--- src/rtl/hazard_scoreboard_pkg.sv ---
// Constants shared by the pipeline hazard/forwarding logic.
// Register-index width, the r0 index and the forwarding source codes.
package hazard_scoreboard_pkg;

  localparam int NB_REG = 5;
  localparam logic [4:0] ZERO_REG = 5'd0;

  typedef enum logic [1:0] {
    FROM_ID_EX  = 2'd0,
    FROM_EX_MEM = 2'd1,
    FROM_MEM_WB = 2'd2
  } fwd_src_e;

endpackage

--- src/rtl/hazard_scoreboard_tag_stage.sv ---
// One destination-tag slot: holds {rd, wr_en, mem_read}, loads the incoming
// tag or a bubble on each enabled edge, and clears asynchronously.
module hazard_scoreboard_tag_stage
  import hazard_scoreboard_pkg::*;
#(
  parameter int NB_REG = hazard_scoreboard_pkg::NB_REG
) (
  input  logic              i_clock,
  input  logic              i_reset,
  input  logic              i_enable,
  input  logic              i_load,
  input  logic [NB_REG-1:0] i_rd,
  input  logic              i_wr_en,
  input  logic              i_mem_read,
  output logic [NB_REG-1:0] o_rd,
  output logic              o_wr_en,
  output logic              o_mem_read
);

  logic [NB_REG-1:0] rd_q, rd_d;
  logic              wr_en_q, wr_en_d;
  logic              mem_read_q, mem_read_d;

  // A bubble is an all-zero tag so it can never match a consumer.
  always_comb begin
    rd_d       = '0;
    wr_en_d    = 1'b0;
    mem_read_d = 1'b0;
    if (i_load) begin
      rd_d       = i_rd;
      wr_en_d    = i_wr_en;
      mem_read_d = i_mem_read;
    end
  end

  always_ff @(posedge i_clock or negedge i_reset) begin
    if (!i_reset) begin
      rd_q       <= '0;
      wr_en_q    <= 1'b0;
      mem_read_q <= 1'b0;
    end else if (i_enable) begin
      rd_q       <= rd_d;
      wr_en_q    <= wr_en_d;
      mem_read_q <= mem_read_d;
    end
  end

  assign o_rd       = rd_q;
  assign o_wr_en    = wr_en_q;
  assign o_mem_read = mem_read_q;

endmodule

--- src/rtl/hazard_scoreboard.sv ---
// Destination-tag tracker for the ID/EX, EX/MEM and MEM/WB slots, with
// load-use stall detection and a saturating stall-cycle counter.
module hazard_scoreboard
  import hazard_scoreboard_pkg::*;
#(
  parameter int NB_REG = hazard_scoreboard_pkg::NB_REG,
  parameter int NB_CNT = 16
) (
  input  logic              i_clock,
  input  logic              i_reset,
  input  logic              i_enable,
  input  logic              i_flush,
  input  logic              i_id_valid,
  input  logic [NB_REG-1:0] i_id_rs,
  input  logic [NB_REG-1:0] i_id_rt,
  input  logic              i_id_rt_used,
  input  logic [NB_REG-1:0] i_id_rd,
  input  logic              i_id_wr_en,
  input  logic              i_id_mem_read,
  output logic              o_stall,
  output logic [NB_REG-1:0] o_id_ex_rd,
  output logic              o_id_ex_wr_en,
  output logic [NB_REG-1:0] o_ex_mem_rd,
  output logic              o_ex_mem_wr_en,
  output logic [NB_REG-1:0] o_mem_wb_rd,
  output logic              o_mem_wb_wr_en,
  output logic [NB_CNT-1:0] o_stall_count
);

  localparam logic [NB_REG-1:0] ZERO_TAG = NB_REG'(ZERO_REG);

  logic              id_wr_en;
  logic              id_ex_load;
  logic              id_ex_mem_read;
  logic              ex_mem_mem_read;
  logic [NB_CNT-1:0] cnt_q, cnt_d;

  // Writes to r0 are discarded here so r0 never shows up as a live tag.
  assign id_wr_en = i_id_wr_en & (i_id_rd != ZERO_TAG);

  assign o_stall = i_id_valid & id_ex_mem_read & o_id_ex_wr_en &
                   (o_id_ex_rd != ZERO_TAG) &
                   ((o_id_ex_rd == i_id_rs) |
                    (i_id_rt_used & (o_id_ex_rd == i_id_rt)));

  assign id_ex_load = i_id_valid & ~i_flush & ~o_stall;

  hazard_scoreboard_tag_stage #(.NB_REG(NB_REG)) u_id_ex (
    .i_clock    (i_clock),
    .i_reset    (i_reset),
    .i_enable   (i_enable),
    .i_load     (id_ex_load),
    .i_rd       (i_id_rd),
    .i_wr_en    (id_wr_en),
    .i_mem_read (i_id_mem_read),
    .o_rd       (o_id_ex_rd),
    .o_wr_en    (o_id_ex_wr_en),
    .o_mem_read (id_ex_mem_read)
  );

  hazard_scoreboard_tag_stage #(.NB_REG(NB_REG)) u_ex_mem (
    .i_clock    (i_clock),
    .i_reset    (i_reset),
    .i_enable   (i_enable),
    .i_load     (1'b1),
    .i_rd       (o_id_ex_rd),
    .i_wr_en    (o_id_ex_wr_en),
    .i_mem_read (id_ex_mem_read),
    .o_rd       (o_ex_mem_rd),
    .o_wr_en    (o_ex_mem_wr_en),
    .o_mem_read (ex_mem_mem_read)
  );

  hazard_scoreboard_tag_stage #(.NB_REG(NB_REG)) u_mem_wb (
    .i_clock    (i_clock),
    .i_reset    (i_reset),
    .i_enable   (i_enable),
    .i_load     (1'b1),
    .i_rd       (o_ex_mem_rd),
    .i_wr_en    (o_ex_mem_wr_en),
    .i_mem_read (ex_mem_mem_read),
    .o_rd       (o_mem_wb_rd),
    .o_wr_en    (o_mem_wb_wr_en),
    .o_mem_read ()
  );

  always_comb begin
    cnt_d = cnt_q;
    if (o_stall && (cnt_q != {NB_CNT{1'b1}}))
      cnt_d = cnt_q + NB_CNT'(1);
  end

  always_ff @(posedge i_clock or negedge i_reset) begin
    if (!i_reset)
      cnt_q <= '0;
    else if (i_enable)
      cnt_q <= cnt_d;
  end

  assign o_stall_count = cnt_q;

endmodule

--- config.mk ---
export PLATFORM = ihp-sg13g2
export DESIGN_NAME = hazard_scoreboard
export DESIGN_NICKNAME = d
export VERILOG_FILES = /design/src/rtl/hazard_scoreboard_pkg.sv /design/src/rtl/hazard_scoreboard_tag_stage.sv /design/src/rtl/hazard_scoreboard.sv
export SDC_FILE = /design/constraint.sdc
export NUM_CORES = 1
export LEC_CHECK = 0
export ABC_AREA = 1
export BUFFER_PORTS_ARGS = -buffer_cell sg13g2_buf_4
export CAP_MARGIN = 20
export CORE_ASPECT_RATIO = 0.8
export CORE_UTILIZATION = 25
export DETAILED_ROUTE_END_ITERATION = 10
export SETUP_SLACK_MARGIN = 0.1
export SYNTH_ARGS = -nofsm -noshare
export SYNTH_HDL_FRONTEND = slang
export SYNTH_HIERARCHICAL = 1
export SYNTH_SLANG_ARGS = --single-unit
--- constraint.sdc ---
create_clock -name i_clock -period 4.6 [get_ports i_clock]
set_input_delay 0.46 -clock i_clock [delete_from_list [all_inputs] [get_ports i_clock]]
set_output_delay 0.46 -clock i_clock [all_outputs]
set_load 0.005 [all_outputs]
==> flow_summary.rst, run 1 <==
.. list-table::
   :header-rows: 1

   * - Metric
     - Value
   * - Run status
     - finished, final reports clean
   * - Register cell area after layout
     - 0.001715 mm²
   * - Power density normalized to cell area
     - 136.3 mW/mm²
   * - Global-route total usage across every layer
     - 4.550%
   * - Total clock sinks
     - 35
   * - Minimum setup slack in the final design
     - 2.272 ns
   * - Number of clock buffers inserted by TritonCTS
     - 9
   * - Critical-path maximum fanout
     - 7
   * - Number of optimization iterations in the first detailed-route pass
     - 4
   * - Highest achievable clock rate
     - 429.5 MHz
   * - Worst setup slack before clock tree synthesis
     - 2.283 ns
   * - Starting DRC count in detailed routing
     - 101
   * - Required time of the critical path
     - 4.70 ns
   * - Period Utilization, post-route
     - 50.62%
   * - Final antenna diode count
     - 0
   * - Avg Synthesized Cell Area
     - 15.17 µm²
   * - Share of post-route cells with drive strength above 1
     - 26.84%
   * - Final Critical Period
     - 2.328 ns
   * - # Max-Cap Violations
     - 0
   * - Final routed DRC violation total
     - 0
   * - Die span in x
     - 164.8 µm
   * - Placement Rows
     - 27
   * - Clock H-tree levels
     - 3
   * - First-pass GRT wire length
     - 11,480 µm
   * - Element type at the critical path end
     - flop
   * - Via count
     - 1,643
   * - Final Core Density
     - 33.99%
   * - Pin count of the biggest net entering global routing
     - 9
   * - Post-layout total power
     - 610.6 µW
   * - Tap Cells
     - 0
   * - TritonCTS clock tree
     - built
   * - I/O pin total
     - 58
   * - Kind of critical path
     - reg2reg
   * - Post-CTS Hold Buffers
     - 0
   * - Post-Synthesis Cell Area
     - 0.003368 mm²
   * - Internal reg-to-reg setup slack
     - 2.27 ns
   * - Maximum clock insertion buffer count
     - 2
   * - Hold Crit Class
     - reg2reg
   * - Synthesized netlist cell count
     - 222
   * - Signed area change from the synthesized netlist to the final layout
     - 33.03%
   * - Effective utilization at floorplan
     - 25.55%
   * - Die area
     - 0.02287 mm²
   * - Yosys warning total
     - 6
   * - Leakage
     - 559.4 nW
   * - CTS-repair resized insts
     - 0
   * - Filler Cell Count
     - 900
   * - Final weighted congestion of routability-driven global placement
     - 0.5146
   * - Unrepaired setup endpoints after global routing
     - no
   * - Clock root buffer
     - sg13g2_buf_4
   * - Wire length reported by the detailed router
     - 7246 µm
   * - Number of global-route vias before repair
     - 1,728
   * - Worst-Skew Late Latency
     - 0.22 ns
   * - HPWL Detailed
     - 5710 µm
   * - Initial antenna violation count
     - 0
   * - Post-detailed-route count of antenna-violating nets
     - 0
   * - Die boundary height
     - 138.8 µm
   * - Post CTS Setup Buffer Count
     - 0
   * - Number of failing setup endpoints in the final timing report
     - 0
   * - Largest clock skew in the final design
     - 0.005616 ns
   * - Final count of pins violating max slew
     - 0
   * - Grt ovf
     - 0
   * - Slew of the pin with the lowest slew margin
     - 0.4363 ns
   * - Footprint of the multi-input gates
     - 0.001468 mm²
   * - Relative max-transition margin
     - 82.60%
   * - Data arrival at the endpoint of the critical path
     - 2.43 ns
   * - Kind of start point of the critical path
     - flop
   * - Number of nets in the layout
     - 333
   * - Post-detailed-route via-to-cell ratio
     - 5.249
   * - Final Hold Violating Endpoints
     - 0
   * - Total negative slack for setup checks
     - 0 ns
   * - Worst Hold Margin
     - 0.2938 ns
   * - Area of the placeable core
     - 0.01318 mm²
   * - Maximum vdd drop
     - 1038 µV
   * - Routed length per placed instance
     - 23.15 µm
   * - Max-fanout violation count
     - 0
   * - Count of input and output buffers
     - 57
   * - Clk slew on worst S/H paths
     - 0.04 ns
-- final timing paths --
| kind | from | end | cells past startpoint |
|---|---|---|---|
| setup / recovery | o_stall_count[0] | o_stall_count[9] | 12 |
| hold reg to reg | u_id_ex/o_mem_read | u_id_ex/o_mem_read | 2 |
| setup reg to reg | o_stall_count[0] | o_stall_count[9] | 12 |
| min in group asynchronous | i_reset | u_id_ex/o_rd[0] | 1 |
| max in group asynchronous | i_reset | u_mem_wb/o_rd[0] | 4 |
| hold / removal | u_id_ex/o_mem_read | u_id_ex/o_mem_read | 2 |
-- per-stage QoR --
step,area (µm²),std cells
after floorplan,3447,233
after global placement,4322,299
after detailed placement,4322,299
after CTS,4480,313
after global routing,4480,313
final,4480,313
-- state kept, by name, indices dropped and copies added (netlist names) --
name / cells
o_stall_count: 16
u_ex_mem/o_rd: 5
u_id_ex/o_rd: 5
u_mem_wb/o_rd: 5
u_ex_mem/o_wr_en: 1
u_id_ex/o_mem_read: 1
u_id_ex/o_wr_en: 1
u_mem_wb/o_wr_en: 1
-- power breakdown --
group          internal (mW)  switching (mW)
sequential             0.417         0.00514
clock                 0.0749          0.0735
combinational         0.0215          0.0180
-- final cells by class --
class	instances	share of cell area [%]
clock buffers	9	2.916
clock inverters	5	0.6075
inverters	21	2.916
multi-input cells	161	32.77
flip-flops and latches	35	38.27
tie cells	12	1.944
repair buffers	70	20.58
-- worst max-delay path: stages (launching register included) --
cell and delay (ns):
sg13g2_dfrbpq_1 0.25, sg13g2_nand2_2 0.10, sg13g2_nor3_2 0.14, sg13g2_nand4_1 0.27, sg13g2_nor3_2 0.19, sg13g2_nand3_1 0.21
sg13g2_nor3_2 0.16, sg13g2_nand3_1 0.27, sg13g2_nand2_2 0.12, sg13g2_buf_1 0.19, sg13g2_buf_1 0.20, sg13g2_nand2_2 0.06
sg13g2_nand2_1 0.04
-- cell usage in the layout, fill, tap and decap left out, types with 2 or more instances in the layout --
master	instances
sg13g2_a21oi_1	6
sg13g2_a221oi_1	2
sg13g2_buf_1	13
sg13g2_inv_1	23
sg13g2_xor2_1	7
sg13g2_nor3_1	4
sg13g2_dfrbpq_1	35
sg13g2_o21ai_1	3
sg13g2_nand3_1	36
sg13g2_buf_4	66
sg13g2_and2_1	3
sg13g2_nand2_2	12
sg13g2_inv_4	3
sg13g2_nand2_1	61
sg13g2_nand4_1	4
sg13g2_nor3_2	3
sg13g2_xnor2_1	5
sg13g2_nor2b_1	4
sg13g2_tiehi	12
sg13g2_nor2_1	8
-- metal layers --
metal / vias up / routed length, µm / global-route usage (%)
Metal5: - / 0 / 0
Metal4: 0 / 109 / 0
Metal3: 15 / 3196 / 7.283
Metal2: 709 / 3940 / 11.28
Metal1: 919 / - / -
No activity file was read; power rests on OpenSTA's default activity.
==> run 2, diff against run 1 <==
==> constraint.sdc (replaced) <==
create_clock -name i_clock -period 2 [get_ports i_clock]
set_input_delay 0.2 -clock i_clock [delete_from_list [all_inputs] [get_ports i_clock]]
set_output_delay 0.2 -clock i_clock [all_outputs]
set_load 0.005 [all_outputs]
==> run 2 against run 1 <==
Against the previous run:
- design area up 1.5%
- critical path depth down 1
- sequential power up 130%
- sequential share of layout area down 0.49 points
- final cell count up 1.9%
- non-clock buffer count up 6
- register-to-register slack worse by 2.0 ns
- via count up 0.67%
- clock skew down 0.0011 ns
- clock power up 130%
- maximum frequency up 35%
- largest power group unchanged
==> flow_summary.rst, run 2 (synthesis results as in run 1) <==
.. list-table::
   :header-rows: 1

   * - Metric
     - Value
   * - Maximum vdd drop
     - 1867 µV
   * - Global-route total usage across every layer
     - 4.267%
   * - Highest achievable clock rate
     - 581.1 MHz
   * - Final Critical Period
     - 1.721 ns
   * - Worst setup slack before clock tree synthesis
     - 0.2299 ns
   * - Placement Rows
     - 27
   * - Via count
     - 1,654
   * - TritonCTS clock tree
     - built
   * - Kind of start point of the critical path
     - flop
   * - Leakage
     - 559.2 nW
   * - Most frequent standard cell in the layout excluding fill and tap cells
     - sg13g2_buf_4
   * - Clock H-tree levels
     - 3
   * - Number of optimization iterations in the first detailed-route pass
     - 4
   * - Power density normalized to cell area
     - 309.5 mW/mm²
   * - Number of clock buffers inserted by TritonCTS
     - 9
   * - Clock root buffer
     - sg13g2_buf_4
   * - Wire length reported by the detailed router
     - 6959 µm
   * - Required time of the critical path
     - 2.11 ns
   * - Critical-path maximum fanout
     - 8
   * - Register cell area after layout
     - 0.001718 mm²
   * - Data arrival at the endpoint of the critical path
     - 1.83 ns
   * - Top library cells by usage in the layout, fill and taps aside
     - 66 x sg13g2_buf_4, 61 x sg13g2_nand2_1, 36 x sg13g2_nand3_1
   * - Clk slew on worst S/H paths
     - 0.04 ns
   * - Total clock sinks
     - 35
   * - Final routed DRC violation total
     - 0
   * - Final Hold Violating Endpoints
     - 0
   * - Signed area change from the synthesized netlist to the final layout
     - 35.02%
   * - Die span in x
     - 164.8 µm
   * - Footprint of the multi-input gates
     - 0.001468 mm²
   * - # Max-Cap Violations
     - 0
   * - Period Utilization, post-route
     - 86.05%
   * - Post-detailed-route via-to-cell ratio
     - 5.185
   * - Post-CTS Hold Buffers
     - 0
   * - Area of the placeable core
     - 0.01318 mm²
   * - Slowest cell on crit path
     - sg13g2_dfrbpq_1
   * - Final instance area
     - 0.004547 mm²
   * - Routed length per placed instance
     - 21.82 µm
   * - Worst Hold Margin
     - 0.1423 ns
   * - Die boundary height
     - 138.8 µm
   * - Number of global-route vias before repair
     - 1,650
   * - Grt ovf
     - 0
   * - Total negative slack for setup checks
     - 0 ns
   * - Pin count of the biggest net entering global routing
     - 9
   * - Minimum setup slack in the final design
     - 0.2790 ns
   * - Worst-path cell chain
     - inv_1 -> nor3_2 -> nand4_1 -> nor3_2 -> nand3_1 -> nor3_2 -> nand3_1 -> buf_2 -> buf_2 -> nand3_1 -> nand2_1
   * - Final weighted congestion of routability-driven global placement
     - 0.5151
   * - Unrepaired setup endpoints after global routing
     - no
   * - Tap Cells
     - 0
   * - HPWL Detailed
     - 5586 µm
   * - Maximum clock insertion buffer count
     - 2
   * - Share of post-route cells with drive strength above 1
     - 27.90%
   * - First-pass GRT wire length
     - 10,630 µm
   * - Slew of the pin with the lowest slew margin
     - 0.3949 ns
   * - I/O pin total
     - 58
   * - Filler Cell Count
     - 882
   * - Worst-Skew Late Latency
     - 0.23 ns
   * - Kind of critical path
     - reg2reg
   * - Number of nets in the layout
     - 339
   * - Initial antenna violation count
     - 0
   * - Flip-flop count of the largest register after layout
     - 16
   * - Hold Crit Class
     - in2reg
   * - Post-detailed-route count of antenna-violating nets
     - 0
   * - Effective utilization at floorplan
     - 25.55%
   * - Number of failing setup endpoints in the final timing report
     - 0
   * - Final antenna diode count
     - 0
   * - Count of input and output buffers
     - 57
   * - Starting DRC count in detailed routing
     - 113
   * - Final count of pins violating max slew
     - 0
   * - Element type at the critical path end
     - flop
   * - Relative max-transition margin
     - 84.25%
   * - Largest stage delay on the critical path
     - 0.23 ns
   * - Die area
     - 0.02287 mm²
   * - Area post-placement
     - 0.004344 mm²
   * - Largest clock skew in the final design
     - 0.004540 ns
   * - Max-fanout violation count
     - 0
   * - Run status
     - finished, final reports clean
[run 2: worst paths after layout]
kind,cells past startpoint,startpoint,end,slack [ns]
worst max-delay path,11,o_stall_count[2],o_stall_count[2],0.28
worst min-delay path,3,i_id_rd[0],u_id_ex/o_rd[0],0.14
worst max register to register,11,o_stall_count[2],o_stall_count[2],0.28
worst min register to register,2,u_mem_wb/o_rd[3],u_mem_wb/o_rd[3],0.30
max in group asynchronous,3,i_reset,u_mem_wb/o_rd[0],1.36
min in group asynchronous,1,i_reset,o_stall_count[8],0.17
[run 2: power by group]
part | total [mW] | internal, mW | switching, mW
clock | 0.346 | 0.172 | 0.174
sequential | 0.971 | 0.959 | 0.0117
combinational | 0.0900 | 0.0494 | 0.0406
total | 1.41 | 1.18 | 0.226
[run 2: repair_timing]
action                                  4_1_cts  5_1_grt
setup buffers                                 0        4
gates resized for setup                       0        5
endpoints found under the setup margin        0        8
[run 2: metrics by stage]
stage                     total power [mW]  utilization, %  cells
after floorplan                      1.005               -    233
after global placement               1.072           32.96    301
after detailed placement             1.074           32.96    301
after CTS                            1.421           34.16    315
after global routing                 1.463           34.50    319
final                                1.407           34.50    319
[run 2: area by class of cell]
class | count | share of cell area (%)
clock buffers | 9 | 2.873
clock inverters | 5 | 0.5986
inverters | 21 | 2.873
multi-input cells | 161 | 32.28
flip-flops and latches | 35 | 37.79
tie cells | 12 | 1.915
repair buffers | 76 | 21.67
[run 2: critical path: cells and delay by family, from the launching register on]
kind	cells	cell delay, ns
AND/OR/NAND/NOR	8	1.05
flip-flops	1	0.23
buffers and inverters	3	0.33
[run 2: per-layer routing]
layer | wire, µm | vias to the layer above | global-route usage [%] | part of all wire, %
Metal4 | 29 | 0 | 0 | 0.42
Metal3 | 3195 | 18 | 6.941 | 46
Metal1 | - | 931 | - | -
Metal2 | 3735 | 705 | 10.44 | 54
Metal5 | 0 | - | 0 | 0
==> run 3, diff against run 2 <==
--- a/config.mk
+++ b/config.mk
@@ -11,6 +11,7 @@
 export CORE_ASPECT_RATIO = 0.8
 export CORE_UTILIZATION = 25
 export DETAILED_ROUTE_END_ITERATION = 10
+export RECOVER_POWER = 100
 export SETUP_SLACK_MARGIN = 0.1
 export SYNTH_ARGS = -nofsm -noshare
 export SYNTH_HDL_FRONTEND = slang
==> run 3 against run 2 <==
Against the previous run:
- global-route usage is the same
- clock-buffer cell count is the same
- design area shrank 0.80%
- setup slack lost 0.041 ns
- non-clock buffer count is the same
- die area is the same
- final cell count is the same
- clock power is essentially flat
- first-iteration DRC count shrank 2.7%
- sequential share of layout area grew 0.22 points
- critical path type unchanged
- largest power group unchanged
==> flow_summary.rst, run 3 (synthesis results as in run 1) <==
.. list-table::
   :header-rows: 1

   * - Metric
     - Value
   * - Run status
     - finished, final reports clean
   * - Number of optimization iterations in the first detailed-route pass
     - 4
   * - Die area
     - 0.02287 mm²
   * - Area of the placeable core
     - 0.01318 mm²
   * - I/O pin total
     - 58
   * - Top library cells by usage in the layout, fill and taps aside
     - 61 x sg13g2_nand2_1, 36 x sg13g2_nand3_1, 35 x sg13g2_dfrbpq_1
   * - Register cell area after layout
     - 0.001715 mm²
   * - Hold Crit Class
     - in2reg
   * - HPWL Detailed
     - 5586 µm
   * - Switching portion of total power
     - 16.02%
   * - Clock network fraction of design power
     - 24.7%
   * - Maximum clock insertion buffer count
     - 2
   * - Final Critical Period
     - 1.762 ns
   * - Element type at the critical path end
     - flop
   * - Final routed DRC violation total
     - 0
   * - Post-detailed-route count of antenna-violating nets
     - 0
   * - Post-layout total power
     - 1.402 mW
   * - P_int
     - 1.177 mW
   * - Most frequent standard cell in the layout excluding fill and tap cells
     - sg13g2_nand2_1
   * - Kind of critical path
     - reg2reg
   * - Psw
     - 224.5 µW
   * - TritonCTS clock tree
     - built
   * - Starting DRC count in detailed routing
     - 110
   * - Total clock sinks
     - 35
   * - Pin count of the biggest net entering global routing
     - 9
   * - Post-CTS Hold Buffers
     - 0
   * - Maximum vdd drop
     - 2011 µV
   * - Global-route total usage across every layer
     - 4.267%
   * - Period Utilization, post-route
     - 88.11%
   * - Number of clock buffers inserted by TritonCTS
     - 9
   * - Number of global-route vias before repair
     - 1,650
   * - Data arrival at the endpoint of the critical path
     - 1.88 ns
   * - Slew of the pin with the lowest slew margin
     - 0.3799 ns
   * - Relative max-transition margin
     - 84.85%
   * - Placement Rows
     - 27
   * - Final weighted congestion of routability-driven global placement
     - 0.5151
   * - Max-fanout violation count
     - 0
   * - Count of input and output buffers
     - 57
   * - # Max-Cap Violations
     - 0
   * - Share of post-route cells with drive strength above 1
     - 15.67%
   * - Die span in x
     - 164.8 µm
   * - Grt ovf
     - 0
   * - Die boundary height
     - 138.8 µm
   * - Post-detailed-route via-to-cell ratio
     - 5.191
   * - Effective utilization at floorplan
     - 25.55%
   * - Sequential fraction of design power
     - 69.2%
   * - Clock root buffer
     - sg13g2_buf_4
   * - Worst-Skew Late Latency
     - 0.23 ns
   * - Kind of start point of the critical path
     - flop
   * - Clock H-tree levels
     - 3
   * - Unrepaired setup endpoints after global routing
     - no
   * - Required time of the critical path
     - 2.11 ns
   * - Number of failing setup endpoints in the final timing report
     - 0
   * - Tap Cells
     - 0
   * - Flip-flop count of the largest register after layout
     - 16
   * - Signed area change from the synthesized netlist to the final layout
     - 33.94%
   * - First-pass GRT wire length
     - 10,630 µm
   * - Leakage
     - 554.3 nW
   * - Wire length reported by the detailed router
     - 7016 µm
   * - Final Hold Violating Endpoints
     - 0
   * - Final antenna diode count
     - 0
   * - Power density normalized to cell area
     - 310.7 mW/mm²
   * - Clk slew on worst S/H paths
     - 0.04 ns
   * - Footprint of the multi-input gates
     - 0.001468 mm²
   * - Critical-path maximum fanout
     - 8
   * - Final count of pins violating max slew
     - 0
   * - Total negative slack for setup checks
     - 0 ns
   * - Number of nets in the layout
     - 339
   * - Filler Cell Count
     - 887
   * - Largest clock skew in the final design
     - 0.004665 ns
   * - Highest achievable clock rate
     - 567.5 MHz
   * - Routed length per placed instance
     - 21.99 µm
   * - Initial antenna violation count
     - 0
   * - Via count
     - 1,656
   * - Relative contribution of combinational cells to total power
     - 6.1%
run 3: cell types whose count changed in the layout (fill, tap and decap cells not counted), sizes merged:
cell	delta
dlygate4sd2	+32
buf	-32
run 3: per-layer routing:
layer	wire, µm	vias up	share of wire, %	global-route usage (%)
Metal5	0	-	0	0
Metal3	3231	10	46	6.941
Metal1	-	931	-	-
Metal2	3742	715	53	10.44
Metal4	42	0	0.60	0
run 3: what timing repair did:
action	4_1_cts	5_1_grt
resized for setup	0	5
setup buffers	0	4
endpoints found under the setup margin	0	8
run 3: area by class of cell:
type                            instances  share of cell area [%]
Inverter                               21                   2.655
Clock buffer                            9                   2.896
Tie cell                               12                   1.931
Sequential cell                        35                   38.01
Clock inverter                          5                  0.6034
Timing Repair Buffer                   76                   21.36
Multi-Input combinational cell        161                   32.54
run 3: power groups by stage:
| stage | registers (mW) | clock network (mW) | logic, mW |
|---|---|---|---|
| CTS | 0.971 | 0.358 | 0.0918 |
| finish | 0.970 | 0.346 | 0.0856 |
| detailed placement | 0.983 | 0 | 0.0914 |
| global placement | 0.983 | 0 | 0.0899 |
| floorplan | 0.980 | 0 | 0.0252 |
| global route | 0.970 | 0.391 | 0.0953 |
run 3: critical path: stages, from the launching register on:
cell,delay [ns]
sg13g2_dfrbpq_1,0.25
sg13g2_nand2_2,0.10
sg13g2_nor3_2,0.16
sg13g2_nand4_1,0.18
sg13g2_nor3_2,0.17
sg13g2_nand3_1,0.15
sg13g2_nor3_2,0.15
sg13g2_nand3_1,0.14
sg13g2_buf_2,0.13
sg13g2_buf_2,0.12
sg13g2_nand3_1,0.05
sg13g2_nand2_1,0.05
run 3: stage by stage:
step	cells	cell area [µm²]	hold WS, ns	setup WS, ns	util [%]
after floorplan	233	3447	0.2698	0.3116	-
after global placement	301	4344	0.2869	0.3115	32.96
after detailed placement	301	4344	0.2859	0.2299	32.96
after CTS	315	4502	0.1299	0.2200	34.16
after global routing	319	4511	0.1156	0.06750	34.23
final	319	4511	0.1416	0.2379	34.23
run 3: path summary, 6_finish.rpt:
kind                                        from               end  slack (ns)  depth (start not counted)
worst min-delay path                  i_id_rd[0]   u_id_ex/o_rd[0]        0.14                          3
max in group asynchronous                i_reset  u_mem_wb/o_rd[2]        1.27                          3
worst max register to register  o_stall_count[0]  o_stall_count[2]        0.24                         11
worst max-delay path            o_stall_count[0]  o_stall_count[2]        0.24                         11
worst min register to register  u_mem_wb/o_rd[0]  u_mem_wb/o_rd[0]        0.29                          2
min in group asynchronous                i_reset  o_stall_count[8]        0.26                          1
